### src/rtl/cpu_ad48_pkg.sv
// Shared CPU_AD48 definitions: CSR select/op encodings and interrupt controller FSM states.
// csr_apply implements the RW/RS/RC read-modify-write used by every IRQC CSR.
package cpu_ad48_pkg;

  localparam int unsigned CSR_W = 48;

  typedef enum logic [1:0] {
    CSR_PENDING = 2'd0,
    CSR_ENABLE  = 2'd1,
    CSR_MODE    = 2'd2,
    CSR_RSVD    = 2'd3
  } irqc_csr_sel_e;

  typedef enum logic [1:0] {
    CSR_OP_RW  = 2'd0,
    CSR_OP_RS  = 2'd1,
    CSR_OP_RC  = 2'd2,
    CSR_OP_NOP = 2'd3
  } irqc_csr_op_e;

  typedef enum logic [1:0] {
    IRQC_IDLE    = 2'd0,
    IRQC_REQ     = 2'd1,
    IRQC_SERVICE = 2'd2
  } irqc_state_e;

  function automatic logic [CSR_W-1:0] csr_apply(input logic [1:0] op,
                                                 input logic [CSR_W-1:0] cur,
                                                 input logic [CSR_W-1:0] wd);
    logic [CSR_W-1:0] res;
    case (op)
      CSR_OP_RW: res = wd;
      CSR_OP_RS: res = cur | wd;
      CSR_OP_RC: res = cur & ~wd;
      default:   res = cur;
    endcase
    return res;
  endfunction

endpackage

### src/rtl/cpu_ad48_irq_sync.sv
// Per-line interrupt synchronizer with a rising-edge detector on the synchronized output.
// rise_o is high for exactly one cycle after sync_o goes 0->1.
module cpu_ad48_irq_sync #(
  parameter int unsigned SYNC_STAGES = 2
) (
  input  logic clk,
  input  logic resetn,
  input  logic irq_i,
  output logic sync_o,
  output logic rise_o
);

  logic [SYNC_STAGES-1:0] chain_q, chain_d;
  logic                   prev_q, prev_d;

  // Shift the raw line into the chain; remember last sync value for edge detect
  always_comb begin
    chain_d = {chain_q[SYNC_STAGES-2:0], irq_i};
    prev_d  = chain_q[SYNC_STAGES-1];
  end

  // Synchronizer and edge-history flops
  always_ff @(posedge clk) begin
    if (!resetn) begin
      chain_q <= {SYNC_STAGES{1'b0}};
      prev_q  <= 1'b0;
    end else begin
      chain_q <= chain_d;
      prev_q  <= prev_d;
    end
  end

  assign sync_o = chain_q[SYNC_STAGES-1];
  assign rise_o = chain_q[SYNC_STAGES-1] & ~prev_q;

endmodule

### src/rtl/cpu_ad48_irqc.sv
// CPU_AD48 interrupt controller: pending/enable/mode CSRs, fixed lowest-index priority,
// and an IDLE/REQ/SERVICE handshake with the core (no nesting).
module cpu_ad48_irqc
  import cpu_ad48_pkg::*;
#(
  parameter int unsigned IRQ_LINES   = 4,
  parameter int unsigned SYNC_STAGES = 2
) (
  input  logic                 clk,
  input  logic                 resetn,
  input  logic [IRQ_LINES-1:0] irq_in,
  input  logic                 mie,
  input  logic                 csr_we,
  input  logic [1:0]           csr_sel,
  input  logic [1:0]           csr_op,
  input  logic [47:0]          csr_wdata,
  output logic [47:0]          csr_rdata,
  output logic                 irq_req,
  output logic [5:0]           irq_idx,
  input  logic                 irq_ack,
  input  logic                 irq_iret,
  output logic                 in_service
);

  logic [IRQ_LINES-1:0] sync_s, rise_s, active_s, sw_pend_s;
  logic [IRQ_LINES-1:0] pend_q, pend_d, en_q, en_d, mode_q, mode_d;
  irqc_state_e          state_q, state_d;
  logic                 irq_req_q, irq_req_d, in_service_q, in_service_d;
  logic [5:0]           irq_idx_q, irq_idx_d, cand_s;

  for (genvar g = 0; g < IRQ_LINES; g++) begin : g_line
    cpu_ad48_irq_sync #(.SYNC_STAGES(SYNC_STAGES)) u_sync (
      .clk    (clk),
      .resetn (resetn),
      .irq_i  (irq_in[g]),
      .sync_o (sync_s[g]),
      .rise_o (rise_s[g])
    );
  end

  // CSR updates; level lines mirror sync, an edge-set beats a same-cycle software clear
  always_comb begin
    en_d      = en_q;
    mode_d    = mode_q;
    sw_pend_s = pend_q;
    if (csr_we && (csr_sel == CSR_ENABLE)) begin
      en_d = IRQ_LINES'(csr_apply(csr_op, CSR_W'(en_q), csr_wdata));
    end else if (csr_we && (csr_sel == CSR_MODE)) begin
      mode_d = IRQ_LINES'(csr_apply(csr_op, CSR_W'(mode_q), csr_wdata));
    end else if (csr_we && (csr_sel == CSR_PENDING)) begin
      sw_pend_s = IRQ_LINES'(csr_apply(csr_op, CSR_W'(pend_q), csr_wdata));
    end else begin
      sw_pend_s = pend_q;
    end
    for (int i = 0; i < IRQ_LINES; i++) begin
      if (!mode_q[i]) pend_d[i] = sync_s[i];
      else if (rise_s[i]) pend_d[i] = 1'b1;
      else pend_d[i] = sw_pend_s[i];
    end
  end

  // Lowest-numbered enabled pending line wins
  always_comb begin
    active_s = pend_q & en_q;
    cand_s   = 6'd0;
    for (int i = IRQ_LINES - 1; i >= 0; i--) begin
      cand_s = active_s[i] ? 6'(i) : cand_s;
    end
  end

  // FSM next state
  always_comb begin
    state_d = state_q;
    case (state_q)
      IRQC_IDLE: begin
        if ((|active_s) && mie) state_d = IRQC_REQ;
        else state_d = IRQC_IDLE;
      end
      IRQC_REQ: begin
        if (irq_ack) state_d = IRQC_SERVICE;
        else if (!(|active_s) || !mie) state_d = IRQC_IDLE;
        else state_d = IRQC_REQ;
      end
      IRQC_SERVICE: begin
        if (irq_iret) state_d = IRQC_IDLE;
        else state_d = IRQC_SERVICE;
      end
      default: state_d = IRQC_IDLE;
    endcase
  end

  // FSM outputs, registered from the next state; the index freezes once serviced
  always_comb begin
    irq_req_d    = (state_d == IRQC_REQ);
    in_service_d = (state_d == IRQC_SERVICE);
    if (state_d == IRQC_REQ) irq_idx_d = cand_s;
    else irq_idx_d = irq_idx_q;
  end

  // State, CSR and output registers
  always_ff @(posedge clk) begin
    if (!resetn) begin
      state_q      <= IRQC_IDLE;
      pend_q       <= {IRQ_LINES{1'b0}};
      en_q         <= {IRQ_LINES{1'b0}};
      mode_q       <= {IRQ_LINES{1'b0}};
      irq_req_q    <= 1'b0;
      in_service_q <= 1'b0;
      irq_idx_q    <= 6'd0;
    end else begin
      state_q      <= state_d;
      pend_q       <= pend_d;
      en_q         <= en_d;
      mode_q       <= mode_d;
      irq_req_q    <= irq_req_d;
      in_service_q <= in_service_d;
      irq_idx_q    <= irq_idx_d;
    end
  end

  // CSR read mux, zero-extended
  always_comb begin
    case (csr_sel)
      CSR_PENDING: csr_rdata = CSR_W'(pend_q);
      CSR_ENABLE:  csr_rdata = CSR_W'(en_q);
      CSR_MODE:    csr_rdata = CSR_W'(mode_q);
      default:     csr_rdata = 48'd0;
    endcase
  end

  assign irq_req    = irq_req_q;
  assign irq_idx    = irq_idx_q;
  assign in_service = in_service_q;

endmodule

### config.mk
export PLATFORM = ihp-sg13g2
export DESIGN_NAME = cpu_ad48_irqc
export DESIGN_NICKNAME = d
export VERILOG_FILES = /design/src/rtl/cpu_ad48_pkg.sv /design/src/rtl/cpu_ad48_irq_sync.sv /design/src/rtl/cpu_ad48_irqc.sv
export SDC_FILE = /design/constraint.sdc
export NUM_CORES = 1
export LEC_CHECK = 0
export BUFFER_PORTS_ARGS = -buffer_cell sg13g2_buf_2
export CAP_MARGIN = 40
export CORE_MARGIN = 20
export CORE_UTILIZATION = 39
export DETAILED_ROUTE_END_ITERATION = 10
export PLACE_DENSITY = 0.78
export SLEW_MARGIN = 10
export SYNTH_ARGS = -nofsm -noshare
export SYNTH_HDL_FRONTEND = slang
export SYNTH_SLANG_ARGS = --single-unit
### constraint.sdc
create_clock -name clk -period 0.8 [get_ports clk]
set_input_delay 0.16 -clock clk [delete_from_list [all_inputs] [get_ports clk]]
set_output_delay 0.16 -clock clk [all_outputs]
set_load 0.02 [all_outputs]
==> impl_metrics.csv, run 1 <==
group,metric,value,unit
sta,fmaxAchievable,1120,MHz
global_route,grt_pass1_vias,1283,
die,taps,0,
finish,final_core_util,52.1,%
global_route,overflow,0,
synth,syn_inst,188,
clocking,ctsLongestPathBuffers,2,
critical_path,critPathMaxStageDelay,190,ps
synth,syn_avg_cell_area,14.6,um^2
sta,tightest_slew,213,ps
job,max_cap_viol_count,0,
critical_path,crit_family,"flip-flops",
critical_path,regToRegSetupSlack,0,ps
die,die_x,124,um
synth,yosysSeqAreaShare,50.1,%
sta,drv_fanout,0,
finish,syn_to_final_growth,26.2,%
clocking,clk_latency,200,ps
sta,fin_crit_sh,112,%
routing,antenna_left,0,
synth,synth.top_cell.area_share,50.1,%
sta,relSlewSlack,91.5,%
global_route,antenna_found_initial,0,
run_status,failed_checks,"setup timing",
routing,vias,1175,
clocking,cts_root_buffer,"buf_4",
power_and_ir_drop,vdd_drop_max,11400,uV
routing,route.metal4.wl,40,um
global_route,grt_max_degree,9,
synth,ys.flop_type,"dfrbpq_1",
routing,wl_metal2,3080,um
finish,layout-drive-gt1-share,20.5,%
die,core_area,6630,um^2
global_route,track_usage,4.90,%
finish,final_area,3460,um^2
worst_hold_path,hold_class,"input port to register",
place,place_area,3300,um^2
routing,drc,0,
synth,yosysTopAreaCell,"dfrbpq_1",
critical_path,cp-start-kind,"register",
routing,via_per_inst,4.45,
clocking,cts_buffers,5,
critical_path,critPathRequiredTime,640,ps
routing,drtIter0Drc,45,
power_and_ir_drop,leakagePower,214,nW
synth,yosysMostFrequentCell,"buf_1",
place,pre_cts_slack,-83.8,ps
synth,synth_commonest_cells,"49 x buf_1, 28 x dfrbpq_1, 22 x o21ai_1, 20 x nand2_1",
die,dieArea,15300,um^2
routing,wire_per_inst,20.9,um
place,io_buffers,25,
finish,n_antenna_cell,0,
die,start_util,41.3,%
run_status,status,"finished with violations",
sta,rsz0062_at_grt,"true",
finish,num-nets-final,328,
sta,layout_min_cycle_time,895,ps
critical_path,crit_arrival,740,ps
critical_path,cp-end-kind,"primary output",
global_route,grt_pass1_wl,8280,um
routing,totalWireLength,5520,um
critical_path,cp_max_fo,2,
power_and_ir_drop,powerDensity,787,nW/um^2
clocking,h-tree-depth,2,
sta,final.setup.worst_slack,-95.5,ps
synth,synthTopCellsByArea,"dfrbpq_1 50%, buf_1 13%, o21ai_1 7.3%",
routing,routed-wl-metal3,2400,um
critical_path,cp_slowest_cell,"dfrbpq_2",
critical_path,path_buf_inv,1,
die,die_h,124,um
synth,netlist_area,2740,um^2
die,io_pins,118,
critical_path,critPathKind,"register to primary output",
power_and_ir_drop,power.total,2.72,mW
place,hpwl,4550,um
sta,setup_viol,5,
synth,postSynthRegisterBits,28,
clocking,path_clk_slew,50,ps
place,gp_congestion,0.522,
clocking,cts_tree,"built",
sta,hold_viol,0,
die,rows,21,
synth,yosys_warnings,1,
sta,drv_slew,0,
sta,clock_skew,8.03,ps
critical_path,path_cells,"and2_1, a21oi_2, o21ai_1, buf_2",
clocking,clock-sinks,28,
synth,ys_types,21,
routing,first_pass_iters,4,
per-layer routing:
layer / global-route usage, % / part of all wire, % / vias to the layer above
Metal5: 0 / 0 / -
Metal4: 0 / 0.72 / 0
Metal3: 7.86 / 44 / 9
Metal1: - / - / 680
Metal2: 12.3 / 56 / 486
sequential cells by signal, indices dropped and copies added, names as in the netlist:
signal	flops
g_line.u_sync.chain_q	8
en_q	4
g_line.u_sync.prev_q	4
mode_q	4
pend_q	4
irq_idx	2
state_q	2
path summary, 6_finish.rpt:
check / to / depth (start not counted) / startpoint
max: csr_rdata[3] / 4 / mode_q[3]$_SDFFE_PN0P_
max reg2reg: irq_idx[0]$_SDFFE_PN0P_ / 5 / state_q[0]$_SDFF_PN0_
min: g_line[0].u_sync.chain_q[0]$_SDFF_PN0_ / 2 / irq_in[0]
min reg2reg: g_line[0].u_sync.chain_q[1]$_SDFF_PN0_ / 1 / g_line[0].u_sync.chain_q[0]$_SDFF_PN0_
where the power goes:
| group | switching, mW | total (mW) | internal (mW) |
|---|---|---|---|
| Clock | 0.289 | 0.520 | 0.232 |
| Sequential | 0.0105 | 1.94 | 1.93 |
| Combinational | 0.192 | 0.264 | 0.0723 |
kinds of logic after synthesis:
kind of cell	synth area share, %
AND/OR/NAND/NOR	18.2
other	0.530
buffers and inverters	14.4
AO/OA/AOI/OAI	16.2
multiplexers	0.662
flip-flops	50.1
final cells by class:
| type | instances | area (um^2) |
|---|---|---|
| fillers | 379 | 3170 |
| tie cells | 76 | 552 |
| repair buffers | 47 | 428 |
| clock buffers | 5 | 72.6 |
| inverters | 5 | 29.0 |
| flip-flops and latches | 28 | 1390 |
| multi-input cells | 103 | 987 |
repair_timing:
item	CTS	global route
setup buffers	3	2
hold buffers	0	0
setup endpoints to repair	4	7
gates resized for setup	6	8
pin swaps	0	7
worst reg2reg max path: cells and delay by family (launching register included):
family / cells / stage delay, ps
flops: 1 / 190
mux: 1 / 180
buf+inv: 1 / 100
simple gates: 2 / 150
compound gates: 1 / 80
per-stage QoR:
step                      TNS (ps)  cells  hold WS, ps
after floorplan                  0    262          249
after global placement        -748    254          251
after detailed placement      -931    254          252
after CTS                     -377    262          107
after global routing          -673    264          101
final                         -346    264          117
layout by cell type, fill, tap and decap left out, types with 3 or more instances in the layout:
cell type	Yosys	final
tielo	1	48
a21oi_1	18	13
buf_2	1	26
a21oi_2	0	5
nor2b_1	5	5
o21ai_1	22	22
and2_1	18	18
tiehi	1	28
nand2_1	20	20
a22oi_1	6	6
nor3_2	3	3
buf_1	49	18
dfrbpq_1	28	19
buf_4	0	6
dfrbpq_2	0	9
inv_1	4	4
nand3_1	3	3
Power figures use the tool's default switching activity.
==> run 2, diff against run 1 <==
--- a/config.mk
+++ b/config.mk
@@ -8,9 +8,8 @@
 export BUFFER_PORTS_ARGS = -buffer_cell sg13g2_buf_2
 export CAP_MARGIN = 40
 export CORE_MARGIN = 20
-export CORE_UTILIZATION = 39
+export CORE_UTILIZATION = 30
 export DETAILED_ROUTE_END_ITERATION = 10
-export PLACE_DENSITY = 0.78
 export SLEW_MARGIN = 10
 export SYNTH_ARGS = -nofsm -noshare
 export SYNTH_HDL_FRONTEND = slang
==> run 2 against run 1 <==
The flow still finishes with violations (setup timing). Worst setup slack improved by 16 ps. Die area increased by 20%. Count of clock-buffer cells in the layout did not move. Cell area up 2.0%. Flip-flop and latch count is the same. Register-to-register slack improved by 50 ps. Total power is 0.22% lower. Global-route usage decreased by 0.68 points. Utilization shrank 11 points.
==> impl_metrics.csv, run 2 (synthesis results as in run 1) <==
group,metric,value,unit
run_status,status,"finished with violations",
run_status,failed_checks,"setup timing",
sta,fin_crit_sh,110,%
place,hpwl,4720,um
finish,nFillCells,543,
clocking,cts_root_buffer,"buf_4",
clocking,h-tree-depth,2,
power_and_ir_drop,seqPwrFrac,71.3,%
critical_path,cp-start-kind,"register",
critical_path,cp_max_fo,2,
finish,fin_cells,273,
power_and_ir_drop,powerDensity,770,nW/um^2
sta,hold_viol,0,
critical_path,worstSetupEndpoint,"csr_rdata[0]",
sta,layout_min_cycle_time,879,ps
routing,drc,0,
clocking,hold_buffers,0,
die,io_pins,118,
routing,antenna_left,0,
finish,layout-drive-gt1-share,21.6,%
sta,drv_fanout,0,
die,taps,0,
global_route,antenna_found_initial,0,
worst_hold_path,hold_class,"input port to register",
sta,relSlewSlack,92.7,%
global_route,overflow,0,
clocking,path_clk_slew,50,ps
finish,n_antenna_cell,0,
critical_path,crit_start,"mode_q[0]$_SDFFE_PN0P_",
clocking,ctsLongestPathBuffers,2,
sta,tightest_slew,184,ps
clocking,cts_buffers,5,
finish,final_cell_mix,"48 x tielo, 29 x buf_2, 28 x tiehi",
die,die_h,136,um
place,placed_cells,261,
sta,clock_skew,6.79,ps
global_route,grt_pass1_vias,1345,
die,dieArea,18400,um^2
routing,first_pass_iters,4,
finish,layout_commonest_cell,"tielo",
power_and_ir_drop,p_int,2.23,mW
routing,via_per_inst,4.56,
clocking,clk_latency,190,ps
finish,seqCellArea,1390,um^2
routing,vias,1244,
routing,drtIter0Drc,34,
critical_path,r2r_cells,3,
critical_path,crit_arrival,720,ps
sta,drv_slew,0,
routing,wire_per_inst,20.6,um
die,core_area,8620,um^2
critical_path,regToRegSetupSlack,50,ps
critical_path,r2r-start,"pend_q[2]$_SDFFE_PN0P_",
power_and_ir_drop,power.total,2.72,mW
place,place_area,3350,um^2
critical_path,r2r_end,"irq_idx[0]$_SDFFE_PN0P_",
power_and_ir_drop,leakagePower,330,nW
critical_path,cp-end-kind,"primary output",
die,rows,24,
routing,totalWireLength,5620,um
finish,largest_reg_flops,8,
power_and_ir_drop,power.share.clock,18.8,%
die,start_util,31.8,%
power_and_ir_drop,p_sw_share,17.7,%
finish,num-nets-final,337,
power_and_ir_drop,power_frac_comb,9.8,%
global_route,grt_max_degree,9,
worst_hold_path,hold_depth,2,
critical_path,critPathKind,"register to primary output",
finish,final_core_util,40.9,%
finish,syn_to_final_growth,28.7,%
power_and_ir_drop,vdd_drop_max,8880,uV
global_route,track_usage,4.22,%
critical_path,critPathRequiredTime,640,ps
sta,fmaxAchievable,1140,MHz
sta,setup_viol,4,
finish,regMostFlops,"g_line.u_sync.chain_q",
power_and_ir_drop,p_sw,481,uW
global_route,grt_pass1_wl,8410,um
job,max_cap_viol_count,0,
finish,multi_input_area,989,um^2
sta,final.setup.worst_slack,-79.1,ps
clocking,cts_tree,"built",
place,gp_congestion,0.530,
place,io_buffers,25,
sta,rsz0062_at_grt,"true",
clocking,clock-sinks,28,
die,die_x,136,um
finish,final_area,3530,um^2
-- run 2: cell types whose count changed in the layout (fill, tap and decap cells not counted), sizes merged --
cell	before	now
buf	52	61
-- run 2: critical path, stage by stage, from the launching register on --
cell and delay [ps]:
dfrbpq_2 200, and2_1 80, a21oi_1 30, o21ai_1 90
buf_2 120
-- run 2: power by group through the flow --
stage               clock network (mW)  registers, mW  logic [mW]
floorplan                            0           1.96       0.208
global placement                     0           1.96       0.244
detailed placement                   0           1.96       0.247
CTS                              0.532           1.93       0.251
global route                     0.571           1.94       0.299
finish                           0.511           1.94       0.267
-- run 2: through the flow --
| stage | setup TNS, ps | hold slack, ps | worst slack [ps] |
|---|---|---|---|
| 6_report | -293 | 115 | -79.1 |
| 5_1_grt | -527 | 103 | -149 |
| 4_1_cts | -366 | 109 | -102 |
| 3_5_place_dp | -846 | 252 | -83.0 |
| 3_3_place_gp | -683 | 250 | -63.1 |
| 2_1_floorplan | 0 | 249 | 6.86 |
-- run 2: layer usage --
metal   vias up  global-route usage [%]  wire (um)
Metal1      702                       -          -
Metal3       12                    7.41       2630
Metal2      528                    9.71       2950
Metal4        2                       0         27
Metal5        -                       0          8
-- run 2: how the worst min path moves through the flow --
stage | from | end | slack (ps)
after CTS | irq_in[3] | g_line[3].u_sync.chain_q[0]$_SDFF_PN0_ | 110
final | irq_in[3] | g_line[3].u_sync.chain_q[0]$_SDFF_PN0_ | 120
after global routing | irq_in[0] | g_line[0].u_sync.chain_q[0]$_SDFF_PN0_ | 100
after detailed placement | g_line[1].u_sync.chain_q[0]$_SDFF_PN0_ | g_line[1].u_sync.chain_q[1]$_SDFF_PN0_ | 250
after floorplan | g_line[0].u_sync.chain_q[0]$_SDFF_PN0_ | g_line[0].u_sync.chain_q[1]$_SDFF_PN0_ | 250
after global placement | g_line[2].u_sync.chain_q[0]$_SDFF_PN0_ | g_line[2].u_sync.chain_q[1]$_SDFF_PN0_ | 250
-- run 2: layout make-up --
cell class	count	area share [%]
Inverter	5	0.823
Sequential cell	28	39.4
Tie cell	76	15.6
Clock buffer	5	2.06
Timing Repair Buffer	56	14.1
Multi-Input combinational cell	103	28.0
-- run 2: timing repair --
action | 4_1_cts | 5_1_grt
pin swaps | 4 | 7
resized for setup | 8 | 9
setup endpoints to repair | 4 | 7
setup buffers | 4 | 3
==> run 3, diff against run 2 <==
--- a/config.mk
+++ b/config.mk
@@ -9,6 +9,7 @@
 export CAP_MARGIN = 40
 export CORE_MARGIN = 20
 export CORE_UTILIZATION = 30
+export CTS_BUF_LIST = sg13g2_buf_16
 export DETAILED_ROUTE_END_ITERATION = 10
 export SLEW_MARGIN = 10
 export SYNTH_ARGS = -nofsm -noshare
==> run 3 against run 2 <==
Sequential share of layout area fell by 2.1 points. Total power grew 30%. Largest power group unchanged. Critical path depth did not move. Register-to-register slack about the same. Flip-flop and latch count stayed put. The flow still finishes with violations (setup timing). Non-clock buffer count shrank 1. Die area is the same. Clock skew is 5.2 ps lower. Worst setup slack gained 74 ps. Maximum frequency rose by 9.2%. Cell count decreased by 0.37%. First-iteration DRC count grew 32%.
==> impl_metrics.csv, run 3 (synthesis results as in run 1) <==
group,metric,value,unit
run_status,status,"finished with violations",
run_status,failed_checks,"setup timing",
power_and_ir_drop,vdd_drop_max,6980,uV
clocking,path_clk_slew,20,ps
place,place_area,3350,um^2
die,die_x,136,um
place,io_buffers,25,
finish,final_area,3720,um^2
critical_path,cp-start-kind,"register",
worst_hold_path,hold_class,"input port to register",
critical_path,r2r_end,"irq_idx[1]$_SDFFE_PN0P_",
routing,antenna_left,0,
global_route,track_usage,4.37,%
critical_path,critPathRequiredTime,640,ps
finish,layout-drive-gt1-share,21.0,%
sta,drv_slew,0,
finish,regMostFlops,"g_line.u_sync.chain_q",
sta,tightest_slew,187,ps
place,gp_congestion,0.530,
sta,drv_fanout,0,
finish,largest_reg_flops,8,
worst_hold_path,hold_depth,2,
routing,vias,1219,
finish,syn_to_final_growth,35.6,%
sta,layout_min_cycle_time,805,ps
clocking,hold_buffers,0,
sta,clock_skew,1.59,ps
finish,nFillCells,527,
die,start_util,31.8,%
sta,holdWs,178,ps
sta,final.setup.tns,-6.72,ps
critical_path,r2r_cells,4,
die,rows,24,
clocking,ctsLongestPathBuffers,2,
clocking,cts_tree,"built",
critical_path,cp-end-kind,"primary output",
finish,final_cell_mix,"48 x tielo, 28 x tiehi, 27 x buf_2",
critical_path,r2r-start,"state_q[1]$_SDFF_PN0_",
global_route,antenna_found_initial,0,
critical_path,cp_max_fo,2,
power_and_ir_drop,powerDensity,948,nW/um^2
sta,fmaxAchievable,1240,MHz
die,taps,0,
die,core_area,8620,um^2
worst_hold_path,whs_endpoint,"g_line[3].u_sync.chain_q[0]$_SDFF_PN0_",
global_route,grt_pass1_wl,8630,um
routing,via_per_inst,4.48,
clocking,clock-sinks,28,
sta,relSlewSlack,92.5,%
critical_path,regToRegSetupSlack,50,ps
die,dieArea,18400,um^2
sta,fin_crit_sh,101,%
critical_path,crit_start,"mode_q[0]$_SDFFE_PN0P_",
sta,setup_viol,2,
clocking,cts_buffers,5,
routing,drc,0,
sta,final.setup.worst_slack,-5.36,ps
clocking,h-tree-depth,2,
power_and_ir_drop,leakagePower,326,nW
die,die_h,136,um
finish,final_core_util,43.1,%
global_route,overflow,0,
die,io_pins,118,
sta,rsz0062_at_grt,"true",
place,hpwl,4720,um
clocking,clk_latency,130,ps
sta,hold_viol,0,
routing,drtIter0Drc,45,
job,max_cap_viol_count,0,
finish,n_antenna_cell,0,
finish,num-nets-final,336,
finish,layout_commonest_cell,"tielo",
critical_path,critPathKind,"register to primary output",
routing,wire_per_inst,21.0,um
worst_hold_path,min_from,"irq_in[3]",
global_route,grt_max_degree,9,
routing,first_pass_iters,2,
global_route,grt_pass1_vias,1365,
routing,totalWireLength,5700,um
clocking,cts_root_buffer,"buf_16",
critical_path,crit_arrival,650,ps
[run 3: cell types whose count changed in the layout (fill, tap and decap cells not counted), moves of 2 or more]
cell      previous run  this run
dfrbpq_1            19        21
dfrbpq_2             9         7
buf_4                8         3
buf_2               29        27
buf_1               23        21
buf_8                1         4
buf_16               0         5
[run 3: final cells by class]
type,count,area (um^2),share of cell area (%)
clock buffers,5,227,6.10
multi-input cells,103,985,26.5
tie cells,76,552,14.8
inverters,5,32.7,0.879
flip-flops and latches,28,1380,37.3
repair buffers,55,535,14.4
[run 3: metal layers]
metal | routed length, um | up-vias | global-route usage, %
Metal1 | - | 697 | -
Metal2 | 3050 | 516 | 10.4
Metal3 | 2620 | 6 | 7.43
Metal4 | 31 | 0 | 0
Metal5 | 0 | - | 0
[run 3: report_power, final]
part	switching, mW	internal, mW
combinational	0.194	0.0874
sequential	0.0105	1.94
clock	0.383	0.910
total	0.588	2.94
[run 3: worst max path at each step]
stage                               to  slack [ps]  cells past startpoint
2_1_floorplan  irq_idx[0]$_SDFFE_PN0P_           7                      4
3_3_place_gp      en_q[2]$_SDFFE_PN0P_         -60                      6
3_5_place_dp    pend_q[1]$_SDFFE_PN0P_         -80                      5
4_1_cts                   csr_rdata[0]         -30                      4
5_1_grt                   csr_rdata[3]         -70                      4
6_report                  csr_rdata[0]          -5                      4
[run 3: worst max-delay path: stages, from the launching register on]
cell and delay, ps:
dfrbpq_2 180, and2_1 80, a21oi_1 30, o21ai_1 90, buf_2 120
[run 3: per-stage QoR]
stage | setup slack, ps | instances | total power [mW]
after floorplan | 6.86 | 262 | 2.17
after global placement | -63.1 | 261 | 2.20
after detailed placement | -83.0 | 261 | 2.21
after CTS | -31.0 | 271 | 3.54
after global routing | -73.8 | 272 | 3.63
final | -5.36 | 272 | 3.52
[run 3: repair_timing]
action | 4_1_cts | 5_1_grt
endpoints found under the setup margin | 4 | 7
setup buffers | 5 | 1
gates resized for setup | 14 | 6
pin swaps | 4 | 6
